===== src/rtl/synth_pkg.sv =====
// Shared types and tuning constants for the polyphonic synthesiser.
// Default half-periods assume a 12 MHz clock.
package synth_pkg;

  typedef enum logic [1:0] {
    IDLE    = 2'd0,
    ATTACK  = 2'd1,
    SUSTAIN = 2'd2,
    RELEASE = 2'd3
  } env_state_t;

  localparam int HALF_PERIOD_W = 16;
  localparam int MAX_VOICES    = 8;

  // Entry 0 is voice 0; entries 4..7 only matter for 8-voice builds.
  localparam logic [MAX_VOICES-1:0][HALF_PERIOD_W-1:0]
    DEFAULT_HALF_PERIODS = {
      16'd4296, 16'd4551, 16'd5107, 16'd5405,
      16'd5731, 16'd7653, 16'd9104, 16'd11472
    };

endpackage


===== src/rtl/synth_voice.sv =====
// One voice: button synchroniser, ADSR-style envelope FSM
// and square-wave tone generator gated by the envelope.
module synth_voice
  import synth_pkg::*;
#(
  parameter int PWM_BITS        = 8,
  parameter int ENV_STEP_CYCLES = 256,
  parameter logic [HALF_PERIOD_W-1:0] HALF_PERIOD = 16'd11472
) (
  input  logic                clk,
  input  logic                rst,
  input  logic                button,
  output logic [PWM_BITS-1:0] sample,
  output logic                active
);

  localparam int STEP_W =
    (ENV_STEP_CYCLES > 1) ? $clog2(ENV_STEP_CYCLES) : 1;
  localparam logic [STEP_W-1:0] STEP_LAST =
    STEP_W'(ENV_STEP_CYCLES - 1);
  localparam logic [PWM_BITS-1:0] ENV_MAX = '1;
  localparam logic [HALF_PERIOD_W-1:0] TONE_LAST =
    HALF_PERIOD - 1'b1;

  logic [1:0]               sync_q, sync_d;
  env_state_t               state_q, state_d;
  logic [PWM_BITS-1:0]      env_q, env_d;
  logic [STEP_W-1:0]        step_q, step_d;
  logic [HALF_PERIOD_W-1:0] tone_q, tone_d;
  logic                     phase_q, phase_d;
  logic                     btn;
  logic                     step_tick;

  assign btn       = sync_q[1];
  assign step_tick = (step_q == STEP_LAST);

  always_comb begin
    sync_d  = {sync_q[0], button};
    state_d = state_q;
    env_d   = env_q;
    unique case (state_q)
      IDLE: begin
        if (btn) state_d = ATTACK;
      end
      ATTACK: begin
        if (!btn)                state_d = RELEASE;
        else if (env_q == ENV_MAX) state_d = SUSTAIN;
        else if (step_tick)      env_d = env_q + 1'b1;
      end
      SUSTAIN: begin
        if (!btn) state_d = RELEASE;
      end
      RELEASE: begin
        // Re-press resumes the attack from the current level.
        if (btn)                 state_d = ATTACK;
        else if (env_q == '0)    state_d = IDLE;
        else if (step_tick)      env_d = env_q - 1'b1;
      end
      default: state_d = IDLE;
    endcase

    if (state_d != state_q)
      step_d = '0;
    else if (state_q == ATTACK || state_q == RELEASE)
      step_d = step_tick ? '0 : step_q + 1'b1;
    else
      step_d = '0;

    tone_d  = tone_q;
    phase_d = phase_q;
    if (state_q == IDLE) begin
      tone_d  = '0;
      phase_d = 1'b0;
    end else if (tone_q == TONE_LAST) begin
      tone_d  = '0;
      phase_d = ~phase_q;
    end else begin
      tone_d  = tone_q + 1'b1;
    end
  end

  always_ff @(posedge clk or posedge rst) begin
    if (rst) begin
      sync_q  <= '0;
      state_q <= IDLE;
      env_q   <= '0;
      step_q  <= '0;
      tone_q  <= '0;
      phase_q <= 1'b0;
    end else begin
      sync_q  <= sync_d;
      state_q <= state_d;
      env_q   <= env_d;
      step_q  <= step_d;
      tone_q  <= tone_d;
      phase_q <= phase_d;
    end
  end

  assign sample = phase_q ? env_q : '0;
  assign active = (state_q != IDLE);

endmodule


===== src/rtl/poly_synth.sv =====
// Polyphonic button synth: per-voice envelopes mixed
// into a single PWM audio stream with amplifier control.
module poly_synth
  import synth_pkg::*;
#(
  parameter int   NUM_VOICES      = 4,
  parameter int   PWM_BITS        = 8,
  parameter int   ENV_STEP_CYCLES = 256,
  parameter logic [MAX_VOICES-1:0][HALF_PERIOD_W-1:0]
                  HALF_PERIODS    = DEFAULT_HALF_PERIODS,
  parameter logic GAIN            = 1'b0
) (
  input  logic                  clk,
  input  logic                  rst,
  input  logic [NUM_VOICES-1:0] buttons,
  output logic                  pwm_out,
  output logic                  shutdown_b,
  output logic                  gain
);

  localparam int MIX_SH = $clog2(NUM_VOICES);
  localparam int SUM_W  = PWM_BITS + MIX_SH;
  localparam logic [PWM_BITS-1:0] PWM_LAST = '1;

  logic [NUM_VOICES-1:0][PWM_BITS-1:0] voice_sample;
  logic [NUM_VOICES-1:0]               voice_active;

  for (genvar i = 0; i < NUM_VOICES; i++) begin : g_voice
    synth_voice #(
      .PWM_BITS       (PWM_BITS),
      .ENV_STEP_CYCLES(ENV_STEP_CYCLES),
      .HALF_PERIOD    (HALF_PERIODS[i])
    ) u_voice (
      .clk   (clk),
      .rst   (rst),
      .button(buttons[i]),
      .sample(voice_sample[i]),
      .active(voice_active[i])
    );
  end

  logic [SUM_W-1:0]    sum;
  logic [PWM_BITS-1:0] mix;

  // Sum is wide enough for all voices at full scale.
  always_comb begin
    sum = '0;
    for (int i = 0; i < NUM_VOICES; i++)
      sum = sum + SUM_W'(voice_sample[i]);
  end

  assign mix = PWM_BITS'(sum >> MIX_SH);

  logic [PWM_BITS-1:0] pwm_cnt_q, pwm_cnt_d;
  logic [PWM_BITS-1:0] sample_reg_q, sample_reg_d;
  logic                pwm_q, pwm_d;
  logic                shut_q, shut_d;

  always_comb begin
    pwm_cnt_d    = pwm_cnt_q + 1'b1;
    sample_reg_d = (pwm_cnt_q == PWM_LAST) ? mix : sample_reg_q;
    pwm_d        = (pwm_cnt_q < sample_reg_q);
    shut_d       = |voice_active;
  end

  always_ff @(posedge clk or posedge rst) begin
    if (rst) begin
      pwm_cnt_q    <= '0;
      sample_reg_q <= '0;
      pwm_q        <= 1'b0;
      shut_q       <= 1'b0;
    end else begin
      pwm_cnt_q    <= pwm_cnt_d;
      sample_reg_q <= sample_reg_d;
      pwm_q        <= pwm_d;
      shut_q       <= shut_d;
    end
  end

  assign pwm_out    = pwm_q;
  assign shutdown_b = shut_q;
  assign gain       = GAIN;

endmodule


===== config.mk =====
export PLATFORM = ihp-sg13g2
export DESIGN_NAME = poly_synth
export DESIGN_NICKNAME = d
export VERILOG_FILES = /design/src/rtl/synth_pkg.sv /design/src/rtl/synth_voice.sv /design/src/rtl/poly_synth.sv
export SDC_FILE = /design/constraint.sdc
export NUM_CORES = 1
export LEC_CHECK = 0
export BUFFER_PORTS_ARGS = -buffer_cell sg13g2_buf_2
export CAP_MARGIN = 10
export CORE_UTILIZATION = 40
export CTS_BUF_LIST = sg13g2_buf_8
export DETAILED_ROUTE_END_ITERATION = 10
export MAX_ROUTING_LAYER = Metal4
export SLEW_MARGIN = 20
export SYNTH_ARGS = -nofsm -noshare
export SYNTH_HDL_FRONTEND = slang
export SYNTH_SLANG_ARGS = --single-unit

===== constraint.sdc =====
create_clock -name clk -period 6.75 [get_ports clk]
set_input_delay 0.3375 -clock clk [delete_from_list [all_inputs] [get_ports clk]]
set_output_delay 0.3375 -clock clk [all_outputs]
set_load 0.01 [all_outputs]

===== ihp-sg13g2_excerpts/config.mk =====
# Excerpt of ihp-sg13g2/config.mk
# The design's config.mk overrides what is set with ?=.
export DONT_USE_CELLS += \
sg13g2_lgcp_1 \
sg13g2_sighold \
sg13g2_slgcp_1 \
sg13g2_dfrbp_2
export MIN_ROUTING_LAYER    ?= Metal2
export MAX_ROUTING_LAYER    ?= Metal5

===== ihp-sg13g2_excerpts/tech.lef =====
# Excerpt of ihp-sg13g2/lef/sg13g2_tech.lef
LAYER Metal2
  TYPE ROUTING ;
  DIRECTION VERTICAL ;
  PITCH 0.48 ;
  WIDTH 0.20 ;
END Metal2
LAYER Metal3
  TYPE ROUTING ;
  DIRECTION HORIZONTAL ;
  PITCH 0.42 ;
  WIDTH 0.20 ;
END Metal3
LAYER Metal4
  TYPE ROUTING ;
  DIRECTION VERTICAL ;
  PITCH 0.48 ;
  WIDTH 0.20 ;
END Metal4
LAYER Metal5
  TYPE ROUTING ;
  DIRECTION HORIZONTAL ;
  PITCH 0.42 ;
  WIDTH 0.20 ;
END Metal5
# Excerpt of ihp-sg13g2/lef/sg13g2_stdcell.lef
SITE CoreSite
  CLASS CORE ;
  SIZE 0.48 BY 3.78 ;
END CoreSite

===== ihp-sg13g2_excerpts/setRC.tcl =====
# Excerpt of ihp-sg13g2/setRC.tcl
# Resistance in kohm and capacitance in pF, per um of wire. Final timing uses extracted values instead.
set_layer_rc -layer Metal2 -resistance 2.53519E-03 -capacitance 1.69121E-04
set_layer_rc -layer Metal3 -resistance 1.54329E-03 -capacitance 1.82832E-04
set_layer_rc -layer Metal4 -resistance 6.31424E-04 -capacitance 1.66454E-04
set_layer_rc -layer Metal5 -resistance 6.84051E-04 -capacitance 8.57431E-05
set_wire_rc -signal -resistance 2.07259E-03 -capacitance 1.73072E-04
set_wire_rc -clock -resistance 2.48603E-03 -capacitance 1.44812E-04

===== ihp-sg13g2_excerpts/cells.lib =====
/* Excerpt of the cell library that the flow read, with its values unchanged. Cells: for some kinds
   of gate, the type with the most total area after synthesis of the first run. It also covers part
   of the worst setup path after layout of the first run. Delay tables are given for some arcs of
   that path, cut to the rows and columns near its slews and loads. Of an arc's conditions, only
   those that set its delay on the path are kept. Further tables are examples, with their first few
   index points only. Other cells, attributes and tables are omitted. */
/* ihp-sg13g2/lib/sg13g2_stdcell_typ_1p20V_25C.lib */
library (sg13g2_stdcell_typ_1p20V_25C) {
  delay_model : table_lookup;
  capacitive_load_unit (1,pf);
  leakage_power_unit : "1pW";
  time_unit : "1ns";
  voltage_unit : "1V";
  nom_temperature : 25;
  nom_voltage : 1.2;
  operating_conditions (sg13g2_stdcell_typ_1p20V_25C) {
    process : 1;
    temperature : 25;
    voltage : 1.2;
  }
  lu_table_template (TIMING_DELAY_7x7ds1) {
    variable_1 : input_net_transition;
    variable_2 : total_output_net_capacitance;
  }
  power_lut_template (passive_POWER_7x1ds1) {
    variable_1 : input_transition_time;
  }
  cell (sg13g2_a21o_2) {
    area : 14.5152;
    pin (X) {
      direction : "output";
      function : "((A1*A2)+B1)";
      max_capacitance : 0.6;
      timing () {
        related_pin : "A2";
        timing_sense : positive_unate;
        timing_type : combinational;
        when : "!B1";
        cell_rise (TIMING_DELAY_7x7ds1) {
          index_1 ("0.0186, 0.0966");
          index_2 ("0.001, 0.0468");
          values ( \
            "0.0900747, 0.167416", \
            "0.124156, 0.202096" \
          );
        }
      }
    }
    pin (A1) {
      direction : "input";
      capacitance : 0.00289873;
    }
    pin (A2) {
      direction : "input";
      capacitance : 0.00289238;
    }
    pin (B1) {
      direction : "input";
      capacitance : 0.00274853;
    }
  }
  cell (sg13g2_buf_1) {
    area : 7.2576;
    pin (X) {
      direction : "output";
      function : "A";
      max_capacitance : 0.3;
      timing () {
        related_pin : "A";
        timing_sense : positive_unate;
        timing_type : combinational;
        cell_rise (TIMING_DELAY_7x7ds1) {
          index_1 ("0.0966, 0.174");
          index_2 ("0.0234, 0.039");
          values ( \
            "0.149228, 0.192875", \
            "0.170779, 0.214343" \
          );
        }
      }
    }
    pin (A) {
      direction : "input";
      capacitance : 0.00226339;
    }
  }
  cell (sg13g2_dfrbpq_1) {
    area : 48.9888;
    cell_leakage_power : 510.516;
    pin (Q) {
      direction : "output";
      function : "IQ";
      max_capacitance : 0.3;
    }
    pin (CLK) {
      direction : "input";
      capacitance : 0.00276968;
      internal_power () {
        rise_power (passive_POWER_7x1ds1) {
          index_1 ("0.0186, 0.0966");
          values ( \
            "0.0110468, 0.0106605" \
          );
        }
      }
    }
    pin (D) {
      direction : "input";
      capacitance : 0.00141962;
    }
    pin (RESET_B) {
      direction : "input";
      capacitance : 0.00508666;
    }
    ff (IQ,IQN) {
      clear : "RESET_B'";
      clocked_on : "CLK";
      next_state : "D";
    }
  }
  cell (sg13g2_nand2_1) {
    area : 7.2576;
    pin (Y) {
      direction : "output";
      function : "!(A*B)";
      max_capacitance : 0.3;
      timing () {
        related_pin : "A";
        timing_sense : negative_unate;
        timing_type : combinational;
        cell_fall (TIMING_DELAY_7x7ds1) {
          index_1 ("0.0966, 0.174");
          index_2 ("0.001, 0.0234");
          values ( \
            "0.0529312, 0.165599", \
            "0.0657727, 0.201198" \
          );
        }
      }
    }
    pin (A) {
      direction : "input";
      capacitance : 0.00288593;
    }
    pin (B) {
      direction : "input";
      capacitance : 0.00297812;
    }
  }
  cell (sg13g2_nor2_1) {
    area : 7.2576;
    cell_leakage_power : 82.9235;
    pin (Y) {
      direction : "output";
      function : "!(A+B)";
      max_capacitance : 0.3;
    }
    pin (A) {
      direction : "input";
      capacitance : 0.00304068;
    }
    pin (B) {
      direction : "input";
      capacitance : 0.00291906;
    }
  }
  cell (sg13g2_xnor2_1) {
    area : 14.5152;
    cell_leakage_power : 194.767;
    pin (Y) {
      direction : "output";
      function : "!(A^B)";
      max_capacitance : 0.3;
      timing () {
        related_pin : "B";
        timing_sense : positive_unate;
        timing_type : combinational;
        when : "A";
        cell_fall (TIMING_DELAY_7x7ds1) {
          index_1 ("0.0186, 0.0966");
          index_2 ("0.001, 0.0234");
          values ( \
            "0.0719399, 0.16319", \
            "0.103958, 0.197621" \
          );
        }
      }
    }
    pin (A) {
      direction : "input";
      capacitance : 0.00562179;
    }
    pin (B) {
      direction : "input";
      capacitance : 0.00508831;
    }
  }
}

[After elaboration in Yosys (flattened, before gate mapping)]
Cells that the tools add are included.
Operators by class
  bitwise logic cells: 4
  reduce and logical (&&, ||, !) cells: 29
  muxes and demuxes: 88
  magnitude comparators: 1
  equal/unequal tests: 53
  add/sub/neg operators: 20
Operator list (number)
  8-bit 2-to-1 mux: 40
  16-bit 2-to-1 mux: 8
  8-bit by 1-bit adder with 8-bit output, second input constant: 9
  8-bit == test, second input constant: 9
  16-bit by 1-bit adder with 16-bit output, second input constant: 4
  8-bit one-hot mux with 2 select lines: 4
  2-bit 2-to-1 mux: 24
  16-bit by 13-bit == test with 1-bit output, second input constant: 2
  16-bit by 14-bit == test with 1-bit output, second input constant: 2
  8-bit zero test: 4
  2-bit one-hot mux with 4 select lines: 4
  8-bit by 1-bit subtractor with 8-bit output, second input constant: 4
  7-bit AND reduction: 4
  2-bit by 1-bit != test with 1-bit output, second input constant: 12
  2-bit != test, second input constant: 12
  2-bit nonzero test: 12
  2-bit == test, second input constant: 8
  10-bit by 8-bit adder with 10-bit output: 1
  9-bit by 8-bit adder with 10-bit output: 1
  8-bit by 8-bit adder with 9-bit output: 1
  2-bit by 1-bit == test with 1-bit output, second input constant: 4
  2-bit zero test: 4
  8-bit < comparator: 1
  1-bit 2-to-1 mux: 8
  4 further kinds: 13
Storage, ports and cells
  logic and storage cells: 223
  output and inout bits: 3
  input bits: 6
  flip-flop bits (word level): 166

[Logic depth before layout (Yosys ltp)]
Gate-level depths: netlist of the first run.
  word-level depth: 6
  gate-level depth with buffers: 14
  mapped depth without buffers: 11

[Cells and area by module]
A second synthesis of the first run with hierarchy kept.
Unflattened totals
  cell total of the unflattened synthesis: 1059
  area total of the unflattened synthesis: 17566.8 um^2
Modules (own cells, without submodules)
  synth_voice (g_voice[2].u_voice): times used 1, cells an instance 212, area each 3677.8 um^2, sequential area each 1812.6 um^2
  synth_voice (g_voice[1].u_voice): times used 1, cells an instance 204, area each 3666.9 um^2, sequential area each 1812.6 um^2
  synth_voice (g_voice[3].u_voice): times used 1, cells an instance 205, area each 3650.6 um^2, sequential area each 1812.6 um^2
  synth_voice (g_voice[0].u_voice): times used 1, cells an instance 194, area each 3396.6 um^2, sequential area each 1812.6 um^2
  poly_synth: times used 1, cells an instance 244, area each 3175.0 um^2, sequential area each 881.8 um^2

[Worst setup path after synthesis of the first run]
OpenSTA, ideal clock, no wires.
  path type: register to register
  from: register g_voice[0].u_voice.env_q[3]
  to: register sample_reg_q[6]
  slack: 4.774 ns
  setup time: 0.127 ns
  required time: 6.623 ns
  arrival: 1.849 ns
  cell stages (with the launch flop): 15
  period minus slack after synthesis: 1.976 ns
  path buffers: 3
  cell sequence: dfrbpq_1 > buf_16 > nand2_2 > xnor2_1 > xnor2_1 > xnor2_1 > xnor2_1 > a221oi_1 > buf_4 > or4_1 > a21o_2 > a21o_1 > buf_8 > a221oi_1 > a21oi_2
On the way
  word-level cells in the longest chain between the ends: 4
Ends and longest elaborated chain
  from (decl): RTL line synth_voice.sv:27  | logic [PWM_BITS-1:0] env_q, env_d;
  from (signal assigned): RTL line synth_voice.sv:93  | env_q <= env_d;
  8-bit 2-to-1 mux: RTL line synth_voice.sv:100  | assign sample = phase_q ? env_q : '0;
  8-bit by 8-bit adder with 9-bit output: RTL line poly_synth.sv:49  | sum = sum + SUM_W'(voice_sample[i]);
  9-bit by 8-bit adder with 10-bit output: RTL line poly_synth.sv:49
  10-bit by 8-bit adder with 10-bit output: RTL line poly_synth.sv:49
  to (signal assigned): RTL line poly_synth.sv:74  | sample_reg_q <= sample_reg_d;
  to (decl): RTL line poly_synth.sv:55  | logic [PWM_BITS-1:0] sample_reg_q, sample_reg_d;
No other way between the ends.
A chain may end at the register's enable or synchronous reset.

[Worst setup path in the final report of the first run]
  from: register g_voice[2].u_voice.phase_q
  to: register sample_reg_q[6]
On the way
  word-level cells in the longest chain between the ends: 3
Ends and longest elaborated chain
  from (decl): RTL line synth_voice.sv:30  | logic phase_q, phase_d;
  from (signal assigned): RTL line synth_voice.sv:96  | phase_q <= phase_d;
  8-bit 2-to-1 mux: RTL line synth_voice.sv:100
  9-bit by 8-bit adder with 10-bit output: RTL line poly_synth.sv:49
  10-bit by 8-bit adder with 10-bit output: RTL line poly_synth.sv:49
No other way between the ends.

[The excerpt's cells in the synthesized netlist of the first run]
Instances and area
  dfrbpq_1: number 166, total area 8132.1 um^2
  xnor2_1: number 123, total area 1785.4 um^2
  nor2_1: number 154, total area 1117.7 um^2
  nand2_1: number 113, total area 820.1 um^2
  buf_1: number 40, total area 290.3 um^2
  a21o_2: number 1, total area 14.5 um^2
  types not in the excerpt (31): number 400, total area 4383.5 um^2
  all cells: number 997, total area 16543.6 um^2

[Worst setup path after layout of the first run, arc by arc]
With extracted wires. A load is pins plus wire; the timer also models wire resistance, so a delay can differ from the table's value at that load.
Start of the path
  path type: register to register
  launch clock arrival: 0.3022 ns
Arcs
  dfrbpq_1: timing arc CLK to Q, transitions rise to rise, input wire delay 0.0000 ns, slew at the input 0.0308 ns, fanout 6, output load 0.0264 pF, cell delay 0.2358 ns
  buf_1: timing arc A to X, transitions rise to rise, input wire delay 0.0002 ns, slew at the input 0.1129 ns, fanout 8, output load 0.0342 pF, cell delay 0.1837 ns
  nand2_1: timing arc A to Y, transitions rise to fall, input wire delay 0.0003 ns, slew at the input 0.1451 ns, fanout 1, output load 0.0056 pF, cell delay 0.0871 ns
  xnor2_1: timing arc B to Y, transitions fall to fall, input wire delay 0.0000 ns, slew at the input 0.0634 ns, fanout 1, output load 0.0061 pF, cell delay 0.1114 ns
  xnor2_1: timing arc B to Y, transitions fall to rise, input wire delay 0.0001 ns, slew at the input 0.0586 ns, fanout 3, output load 0.0172 pF, cell delay 0.1608 ns
  xnor2_1: timing arc A to Y, transitions rise to rise, input wire delay 0.0002 ns, slew at the input 0.1699 ns, fanout 1, output load 0.0037 pF, cell delay 0.1324 ns
  nand4_1: timing arc D to Y, transitions rise to fall, input wire delay 0.0000 ns, slew at the input 0.0746 ns, fanout 3, output load 0.0145 pF, cell delay 0.2105 ns
  a221oi_1: timing arc B1 to Y, transitions fall to rise, input wire delay 0.0001 ns, slew at the input 0.2021 ns, fanout 6, output load 0.0310 pF, cell delay 0.4280 ns
  or4_1: timing arc B to X, transitions rise to rise, input wire delay 0.0004 ns, slew at the input 0.4366 ns, fanout 1, output load 0.0042 pF, cell delay 0.2085 ns
  a21o_2: timing arc A2 to X, transitions rise to rise, input wire delay 0.0000 ns, slew at the input 0.0410 ns, fanout 3, output load 0.0118 pF, cell delay 0.1182 ns
  a21o_1: timing arc A1 to X, transitions rise to rise, input wire delay 0.0001 ns, slew at the input 0.0452 ns, fanout 4, output load 0.0211 pF, cell delay 0.1562 ns
  mux2_1: timing arc S to X, transitions rise to fall, input wire delay 0.0002 ns, slew at the input 0.0971 ns, fanout 1, output load 0.0071 pF, cell delay 0.1901 ns
  a21oi_2: timing arc A2 to Y, transitions fall to rise, input wire delay 0.0001 ns, slew at the input 0.0479 ns, fanout 1, output load 0.0030 pF, cell delay 0.0675 ns
At the end point
  arrival: 2.5943 ns
  required time: 6.9280 ns
  slack: 4.3337 ns

==> metrics, run 1 <==
initial detailed-routing violation count=191; P_int=2.08 mW; worst reg-to-reg setup slack=4.33 ns; CTS H-tree depth=5; syn_nets=1003; P_leak=1540 nW; hold crit path type=primary input to flip-flop; CTS Buf Count=49; Hold Path Depth=1; Clk network pwr share=32.0%; Final ANT Viol Nets=0; vias in the first global route=6423; post-CTS setup buffers=0; grt total ovfl=0; failing checks=fanout limit; Max FO, Critical Path=8; outcome=finished, violations left; Fin Clk Skew=0.00705 ns; Post-Synthesis Cells=997; Synth warnings=1; switching share of power=18.8%; DIE AREA=0.0568 mm²; n_taps=0; Final Cycle Share=35.8%; drt first pass iters=4; Req. time, crit path=6.93 ns; min-delay src=buttons[0]; CTS tree=done; type of origin of the critical path=flip-flop; Global Route Metal2 Usage=12.7%; crit path kind=flip-flop to flip-flop; register area=0.00813 mm²; initial core utilization=40.7%; Gate power share=9.5%; Layout Nets=1046; Bufs on Longest Clock Path=3; Hold Violations, Final=0; Hold Slack=0.123 ns; Area Overhead vs Synth=5.26%; Non-Filler Instances=1044; Pins Over Slew Limit=0; Synth cell types=37; Power Density=147 mW/mm²; # setup viols final=0; RSZ-0062 raised after global routing=no; Slew @ Worst Pin=0.526 ns; Ant. Diodes=0; Metal4 usage=0.0306%; Metal3 Track Usage GR=8.08%; DR WL/cell=20.2 µm; post-DP HPWL=15200 µm; clock sinks=166; floorplan core area=0.0407 mm²; Slew HR=79.0%; GRT Total Usage=7.03%; Root Driver=buf_8; DRC=0; synthesized flop and latch total=166; mapped cell area=0.0165 mm²; die width=238 µm; Port Buf Inserts=7; Mean Syn Cell Area=16.6 µm²; layout cell share with drive strength beyond 1=6.61%; antenna violations before repair=0; pins over their fanout limit=1; first-pass GRT wire length=36200 µm; CP endpoint kind=flip-flop; largest net degree at the start of global routing=17; reg2reg start=g_voice[2].u_voice.phase_q; Fin Setup TNS=0 ns; reg2reg path depth=12; Max Cap Viol=0; gpl congestion=0.542; Critical Path AT=2.59 ns; Fill cells=2425; area taken by multi-input logic gates=0.00749 mm²; Switching Power=483 µW; WL final=21100 µm; Final min period=2.42 ns; Worst R2R End=sample_reg_q[6]; clk slew on worst S/H paths=0.03 ns; Final Util=42.8%; clock latency on the worst-skew pair=0.30 ns; fmax=0.414 GHz; Seq pwr share=58.5%; DR vias=6197; Hold Crit Endpoint=g_voice[0].u_voice.sync_q[0]; global route hottest layer=Metal2; VDD IR max=0.00461 V; Row Count=53; Die Y=238 µm; Seq/Total Area, Yosys=49.2%; cts hold-fix bufs=0; number of vias per cell=5.94; IO Pins=9; count of cells resized by post-cts repair=0; dpl cells=989
## layer usage
metal | up-vias | wire length (µm)
Metal5 | - | 0
Metal4 | 0 | 275
Metal3 | 52 | 9050
Metal2 | 2685 | 11800
Metal1 | 3460 | -
## worst max-delay path, cell delays in order, from the launching register on
cell and delay [ns]:
dfrbpq_1 0.24, buf_1 0.18, nand2_1 0.09, xnor2_1 0.11, xnor2_1 0.16, xnor2_1 0.13
nand4_1 0.21, a221oi_1 0.43, or4_1 0.21, a21o_2 0.12, a21o_1 0.16, mux2_1 0.19
a21oi_2 0.07
## worst max-delay path by stage
stage                                     startpoint  slack, ns                           to  depth (start not counted)
after CTS                 g_voice[2].u_voice.phase_q       4.36              sample_reg_q[6]                         12
after floorplan                                  rst       3.38  g_voice[0].u_voice.env_q[0]                          1
final                     g_voice[2].u_voice.phase_q       4.33              sample_reg_q[6]                         12
after detailed placement  g_voice[0].u_voice.phase_q       4.39              sample_reg_q[6]                         12
after global placement    g_voice[2].u_voice.phase_q       4.44              sample_reg_q[6]                         12
after global routing      g_voice[2].u_voice.phase_q       4.14              sample_reg_q[6]                         12
## Yosys cell counts (all sizes together)
library cell / instances / area [µm²]
or4: 4 / 58.1
and2: 23 / 209
buf: 61 / 715
a21oi: 29 / 279
a22oi: 3 / 32.5
nand3b: 2 / 25.4
nand2b: 19 / 172
or2: 5 / 49.0
nor2: 156 / 1140
nand4: 20 / 218
mux2: 8 / 145
and3: 9 / 114
or3: 4 / 50.8
and4: 5 / 74.4
tielo: 1 / 7.26
nor4: 20 / 218
o21ai: 50 / 454
a21o: 9 / 116
nand2: 117 / 864
xnor2: 123 / 1790
nor3: 14 / 127
xor2: 58 / 842
nor2b: 12 / 109
nand3: 39 / 354
inv: 36 / 196
dfrbpq: 166 / 8130
a221oi: 4 / 58.1
## state kept, by name, indices dropped and copies added, names as in the netlist
register / cells
g_voice.u_voice.step_q: 32
shutdown_b: 1
g_voice.u_voice.phase_q: 4
sample_reg_q: 8
g_voice.u_voice.sync_q: 8
g_voice.u_voice.state_q: 8
pwm_cnt_q: 8
g_voice.u_voice.tone_q: 64
g_voice.u_voice.env_q: 32
pwm_out: 1
## cell families after synthesis
| group | count (synthesis) | share of synthesized area [%] |
|---|---|---|
| AO/OA/AOI/OAI | 95 | 5.68 |
| XOR/XNOR | 181 | 15.9 |
| buffers and inverters | 97 | 5.51 |
| flip-flops | 166 | 49.2 |
| multiplexers | 8 | 0.877 |
| other | 1 | 0.0439 |
| AND/OR/NAND/NOR | 449 | 22.9 |
## cells in the final DEF, fill, tap and decap left out, types with 19 or more instances in the layout
master    instances
o21ai_1          50
a21oi_1          26
nand3_1          39
and2_1           23
nand4_1          20
nor2_1          154
xor2_1           58
nor4_1           20
dfrbpq_1        166
xnor2_1         123
nand2b_1         19
buf_8            49
buf_1            46
inv_1            42
nand2_1         113
## per-stage QoR
step	setup slack [ns]	instance area (µm²)	total power [mW]
detailed placement	4.39	16200	1.76
CTS	4.36	17400	2.58
global placement	4.44	16200	1.75
global route	4.14	17400	2.67
finish	4.33	17400	2.56
floorplan	3.38	16500	1.71
## layout make-up
type,count,area share [%]
Clock inverter,6,0.188
Inverter,36,1.13
Multi-Input combinational cell,733,43.0
Clock buffer,49,6.64
Tie cell,1,0.0417
Timing Repair Buffer,53,2.28
Sequential cell,166,46.7
## power groups by stage
stage | combinational (mW) | clock (mW) | sequential [mW]
2_1_floorplan | 0.220 | 0 | 1.49
3_3_place_gp | 0.242 | 0 | 1.51
3_5_place_dp | 0.246 | 0 | 1.51
4_1_cts | 0.248 | 0.835 | 1.50
5_1_grt | 0.279 | 0.884 | 1.51
6_report | 0.244 | 0.822 | 1.50
No activity file was read; power rests on OpenSTA's default activity.
==> run 2: changes to the inputs <==
clock period = 2.05 ns   (was 6.75 ns; I/O delays follow)
==> run 2 against run 1 <==
Net effect: the flow still finishes with violations (fanout limit); final cell count increased by 3.2%; critical path depth increased by 1; routed wire length increased by 1.1%; via count increased by 2.2%; sequential share of layout area decreased by 0.85 points; non-clock buffer count increased by 33; largest cell class unchanged.
==> metrics, run 2 (synthesized netlist as in run 1, its figures left out) <==
initial detailed-routing violation count=217 (+14%); Hold Violations, Final=0 (unchanged); grt total ovfl=0 (unchanged); # setup viols final=0 (unchanged); reg2reg path depth=13 (+1); RSZ-0062 raised after global routing=yes; WL final=21300 µm (+1.1%); hold crit path type=flip-flop to flip-flop; Row Count=53 (unchanged); drt first pass iters=4 (unchanged); slowest CP cell=dfrbpq_2; Largest register FFs=64 (unchanged); clock latency on the worst-skew pair=0.30 ns (about the same); die width=238 µm (unchanged); CTS tree=done; GRT Total Usage=7.08% (+0.051 points); Critical Path AT=2.18 ns (-0.41 ns); largest net degree at the start of global routing=17 (unchanged); CTS H-tree depth=5 (unchanged); Final ANT Viol Nets=0 (unchanged); Place WS=-0.0101 ns (-4.40 ns); Die Y=238 µm (unchanged); DRC=0 (unchanged); post-DP HPWL=15400 µm (+1.1%); fin worst setup slack=0.0506 ns (-4.28 ns); CP endpoint kind=flip-flop; Port Buf Inserts=7 (unchanged); failing checks=fanout limit; number of vias per cell=5.88 (-0.89%); crit path kind=flip-flop to flip-flop; Max FO, Critical Path=7 (-1); clk slew on worst S/H paths=0.03 ns (about the same); worst reg-to-reg setup slack=0.05 ns (-4.28 ns); Root Driver=buf_8; CTS Buf Count=49 (unchanged); Pins Over Slew Limit=0 (unchanged); Largest Register=g_voice.u_voice.tone_q; vias in the first global route=6522 (+1.5%); type of origin of the critical path=flip-flop; P_leak=1520 nW (-1.5%); gpl congestion=0.544 (+0.42%); IO Pins=9 (unchanged); Hold Path Depth=0 (-1); worst-path cell chain=buf_1, nand2_1, xnor2_1, xnor2_1, o21ai_1, nand3_1, a221oi_1, buf_2, nor2_2, or4_1, and4_2, a221oi_1, a21oi_2; CP peak stage delay=0.22 ns (-0.21 ns); Final Cycle Share=97.5% (+62 points); Req. time, crit path=2.23 ns (-4.70 ns); commonest non-fill, non-tap cells in the layout=dfrbpq_1 (162), nor2_1 (154), xnor2_1 (123); clock sinks=166 (unchanged); floorplan core area=0.0407 mm² (unchanged); outcome=finished, violations left; dpl cells=1011 (+2.2%); DIE AREA=0.0568 mm² (unchanged); Fin Clk Skew=0.00655 ns (-0.000497 ns); VDD IR max=0.0106 V (+130%); fmax=0.500 GHz (+21%); Slew @ Worst Pin=0.450 ns (-0.0763 ns); DR WL/cell=19.8 µm (-2.0%); layout cell share with drive strength beyond 1=7.89% (+1.3 points); antenna violations before repair=0 (unchanged); Layout Nets=1079 (+3.2%); Bufs on Longest Clock Path=3 (unchanged); Max Cap Viol=0 (unchanged); Slew HR=82.1% (+3.0 points); Final min period=2.00 ns (-0.417 ns); pins over their fanout limit=1 (unchanged); initial core utilization=40.7% (unchanged); first-pass GRT wire length=36400 µm (+0.56%); Final Util=43.6% (+0.83 points); DR vias=6336 (+2.2%); n_taps=0 (unchanged); Ant. Diodes=0 (unchanged); most common cell after layout, fill and taps aside=dfrbpq_1; biggest regs=g_voice.u_voice.tone_q x64, g_voice.u_voice.env_q x32, g_voice.u_voice.step_q x32; Non-Filler Instances=1077 (+3.2%); Area Overhead vs Synth=7.32%; Power Density=476 mW/mm² (+220%)
-- run 2: changes by cell type in the layout (fill, tap and decap cells not counted), moves of 4 or more --
cell / delta
buf_1: +22
buf_2: +5
dfrbpq_1: -4
dfrbpq_2: +4
dlygate4sd3_1: +4
-- run 2: through the flow --
step / total power, mW / TNS (ns) / instance area [µm²] / hold WS [ns]
after floorplan: 5.62 / 0 / 16500 / 0.135
after global placement: 5.76 / 0 / 16400 / 0.184
after detailed placement: 5.78 / -0.0101 / 16400 / 0.184
after CTS: 8.50 / 0 / 17700 / 0.192
after global routing: 8.77 / -0.326 / 17800 / 0.193
final: 8.44 / 0 / 17800 / 0.191
-- run 2: repair_timing --
action	4_1_cts	5_1_grt
endpoints found under the hold margin	4	0
setup buffers	0	7
gates resized for setup	1	10
hold buffers	4	0
pin swaps	0	15
setup endpoints to repair	1	5
-- run 2: final timing paths --
path | from | end
worst max-delay path | g_voice[2].u_voice.phase_q | sample_reg_q[6]
worst min-delay path | g_voice[3].u_voice.sync_q[0] | g_voice[3].u_voice.sync_q[1]
worst max register to register | g_voice[2].u_voice.phase_q | sample_reg_q[6]
worst min register to register | g_voice[3].u_voice.sync_q[0] | g_voice[3].u_voice.sync_q[1]
max in group asynchronous | rst | g_voice[1].u_voice.step_q[4]
min in group asynchronous | rst | g_voice[2].u_voice.step_q[4]
-- run 2: where the power goes --
part           internal [mW]  switching (mW)
combinational          0.339           0.463
clock                   1.76           0.949
sequential              4.76           0.177
total                   6.85            1.59
-- run 2: layout make-up --
| class | instances | area (µm²) |
|---|---|---|
| repair buffers | 86 | 706 |
| fillers | 2458 | 22900 |
| clock inverters | 6 | 32.7 |
| tie cells | 1 | 7.26 |
| multi-input cells | 733 | 7520 |
| flip-flops and latches | 166 | 8140 |
| clock buffers | 49 | 1160 |
| inverters | 36 | 198 |
-- run 2: metal layers --
metal,vias up,track usage [%],part of all wire [%],routed length (µm)
Metal1,3526,-,-,-
Metal2,2759,12.6,55,11700
Metal3,51,8.28,44,9390
Metal4,0,0,0.90,191
Metal5,-,-,0,0
-- run 2: worst max-delay path, delay by kind of cell (launching register included) --
family / cells / cell delay [ns]
flip-flops: 1 / 0.22
XOR/XNOR: 2 / 0.26
AO/OA/AOI/OAI: 4 / 0.61
buffers and inverters: 2 / 0.25
AND/OR/NAND/NOR: 5 / 0.54
==> run 3: changes to the inputs <==
ABC_CLOCK_PERIOD_IN_PS = 2050   (was unset)
CORE_MARGIN = 30   (was unset)
SYNTH_HIERARCHICAL = 1   (was unset)
==> run 3 against run 2 <==
Net effect: the flow finishes with violations (fanout limit, setup timing); clock power hardly changed; first-iteration DRC count is 82% higher; fmax decreased by 6.1%; synthesized cell count is 6.2% higher; via count is 18% higher; routed wire length increased by 20%; highest routed layer unchanged; worst setup slack lost 0.13 ns; combinational power up 20%; register-to-register slack got worse by 0.13 ns; synthesized area rose by 6.2%; final cell count rose by 9.7%; largest power group unchanged.
==> metrics, run 3 <==
Slew HR=83.1% (+1.1 points); Ant. Diodes=0 (unchanged); Fill cells=2599 (+5.7%); mapped cell area=0.0176 mm² (+6.2%); grt total ovfl=0 (unchanged); P_leak=1620 nW (+6.6%); dpl cells=1110 (+9.8%); Root Driver=buf_8; n_taps=0 (unchanged); pins over their fanout limit=1 (unchanged); Layout Nets=1182 (+9.5%); Seq/Total Area, Yosys=46.3% (-2.9 points); Global Route Metal2 Usage=12.2% (-0.41 points); most numerous cell in the Yosys netlist=dfrbpq_1; top_reg_cell synth=dfrbpq_1; CTS Buf Count=49 (unchanged); post-DP HPWL=18200 µm (+18%); WL final=25600 µm (+20%); Synth cell types=43 (+16%); layout cell share with drive strength beyond 1=8.81% (+0.91 points); Switching Power=1.75 mW (+10%); DR WL/cell=21.7 µm (+9.7%); Metal4 usage=0% (unchanged); # setup viols final=1 (+1); CP endpoint kind=flip-flop; initial core utilization=40.4% (-0.30 points); clock latency on the worst-skew pair=0.31 ns (about the same); top cell type's share of synthesized area=46.3% (-2.9 points); Fin Clk Skew=0.00654 ns (-0.0000111 ns); Die Y=270 µm (+13%); CTS H-tree depth=5 (unchanged); commonest non-fill, non-tap cells in the layout=dfrbpq_1 (163), nor2_1 (126), buf_1 (96); outcome=finished, violations left; Hold Violations, Final=0 (unchanged); floorplan core area=0.0435 mm² (+7.0%); hold crit path type=primary input to asynchronous set/reset pin; syn_nets=1065 (+6.2%); biggest regs=g_voice.u_voice/tone_q x64, g_voice.u_voice/env_q x32, g_voice.u_voice/step_q x32; Place WS=-0.0820 ns (-0.0719 ns); Final ANT Viol Nets=0 (unchanged); IO Pins=9 (unchanged); most common cell after layout, fill and taps aside=dfrbpq_1; area taken by multi-input logic gates=0.00863 mm² (+15%); DR vias=7473 (+18%); Metal3 Track Usage GR=7.35% (-0.93 points); Max FO, Critical Path=4 (-3); Area Overhead vs Synth=8.68%; type of origin of the critical path=flip-flop; Clk network pwr share=31.3% (-0.7 points); crit path kind=flip-flop to flip-flop; Max Cap Viol=0 (unchanged); Fin Setup TNS=-0.0798 ns (-0.0798 ns); P_int=6.97 mW (+1.6%); Power Density=457 mW/mm² (-4.0%); antenna violations before repair=0 (unchanged); Largest register FFs=64 (unchanged); RSZ-0062 raised after global routing=yes; Mean Syn Cell Area=16.6 µm² (about the same); Critical Path AT=2.32 ns (+0.14 ns); routed wl Metal4=441 µm (+130%); Bufs on Longest Clock Path=3 (unchanged); CTS tree=done; switching share of power=20.1% (+1.3 points); Pins Over Slew Limit=0 (unchanged); Row Count=55 (+3.8%); global route hottest layer=Metal2; Final Cycle Share=104% (+6.4 points); Post-Synthesis Cells=1059 (+6.2%); VDD IR max=0.00683 V (-36%); Synth warnings=7 (+6); Port Buf Inserts=7 (unchanged); vias in the first global route=7526 (+15%); Metal3 routed WL=10800 µm (+16%); drt first pass iters=4 (unchanged); Largest Register=g_voice.u_voice/tone_q; failing checks=fanout limit, setup timing; register area=0.00814 mm² (about the same); Non-Filler Instances=1181 (+9.7%); initial detailed-routing violation count=395 (+82%); Total Power=8.72 mW (+3.3%); die width=270 µm (+13%); Gate power share=11.0% (+1.5 points); first-pass GRT wire length=43600 µm (+20%); wire length on Metal2=14300 µm (+22%); clock sinks=166 (unchanged); DIE AREA=0.0727 mm² (+28%); GRT Total Usage=6.59% (-0.49 points); largest net degree at the start of global routing=17 (unchanged); DRC=0 (unchanged); fmax=0.470 GHz (-6.1%); Post-synth top cells=dfrbpq_1 (166), nor2_1 (127), xor2_1 (78); number of vias per cell=6.33 (+7.6%); clk slew on worst S/H paths=0.02 ns (about the same); Slew @ Worst Pin=0.423 ns (-0.0269 ns); Req. time, crit path=2.24 ns (about the same); largest cells by area after synthesis=dfrbpq_1 (46%), xor2_1 (6.4%), xnor2_1 (6.4%); fin worst setup slack=-0.0798 ns (-0.130 ns); gpl congestion=0.562 (+3.3%); synthesized flop and latch total=166 (unchanged); Yosys top cell by area=dfrbpq_1; Final min period=2.13 ns (+0.130 ns); Seq pwr share=57.7% (-0.8 points)
==> run 3: logic make-up (layout without fill, tap and decap cells) <==
logic type | Yosys count | after routing | synth area share [%]
buf+inv | 87 | 209 | 4.63
mux | 8 | 8 | 0.826
other cells | 1 | 1 | 0.0413
compound gates | 146 | 146 | 8.88
xor+xnor | 155 | 155 | 12.8
flops | 166 | 166 | 46.3
simple gates | 496 | 496 | 26.5
==> run 3: layer usage <==
metal / vias to the layer above / share of wire, %
Metal1: 4026 / -
Metal5: - / 0
Metal4: 0 / 1.7
Metal2: 3344 / 56
Metal3: 103 / 42
==> run 3: cell type report <==
cell class / count / share of cell area [%]
inverters: 41 / 1.20
flip-flops and latches: 166 / 42.6
clock buffers: 49 / 6.05
multi-input cells: 805 / 45.2
clock inverters: 7 / 0.200
repair buffers: 112 / 4.67
tie cells: 1 / 0.0380
==> run 3: worst paths after layout <==
| kind | from | cells past startpoint | slack, ns | end |
|---|---|---|---|---|
| worst max-delay path | g_voice[1].u_voice/phase_q | 14 | -0.08 | sample_reg_q[5] |
| worst min-delay path | rst | 2 | 0.09 | g_voice[1].u_voice/env_q[0] |
| worst max register to register | g_voice[1].u_voice/phase_q | 14 | -0.08 | sample_reg_q[5] |
| worst min register to register | g_voice[1].u_voice/sync_q[0] | 0 | 0.19 | g_voice[1].u_voice/sync_q[1] |
| max in group asynchronous | rst | 4 | 1.30 | g_voice[0].u_voice/step_q[3] |
| min in group clk | g_voice[1].u_voice/sync_q[0] | 0 | 0.19 | g_voice[1].u_voice/sync_q[1] |
==> run 3: power by group through the flow <==
stage,Combinational [mW],Clock [mW],Sequential (mW)
2_1_floorplan,0.880,0,4.99
3_3_place_gp,0.938,0,5.06
3_5_place_dp,0.955,0,5.06
6_report,0.963,2.73,5.03
5_1_grt,1.09,2.93,5.06
4_1_cts,0.973,2.78,5.03
==> run 3: timing repair <==
item                                    CTS  global route
pin swaps                                19            12
setup buffers                             9             6
hold buffers                              4             0
endpoints found under the setup margin    3             5
endpoints found under the hold margin     4             0
resized for setup                         3             8
gates cloned                              0             0
==> run 3: worst max-delay path, stage by stage (launching register included) <==
cell and delay, ns:
dfrbpq_2 0.20, buf_8 0.08, and2_2 0.10, xor2_1 0.11
xnor2_1 0.11, buf_1 0.09, a21o_1 0.11, and2_1 0.09
a221oi_1 0.21, o21ai_1 0.13, a22oi_1 0.18, nand3_1 0.13
a221oi_1 0.22, mux2_1 0.20, nand3_1 0.03
==> run 3: through the flow <==
step / cell area [µm²] / util, % / hold WS, ns
2_1_floorplan: 17600 / - / 0.135
6_report: 19100 / 43.9 / 0.0898
3_5_place_dp: 17700 / 40.7 / 0.186
5_1_grt: 19100 / 43.9 / 0.0826
3_3_place_gp: 17700 / 40.7 / 0.184
4_1_cts: 19000 / 43.8 / 0.0699
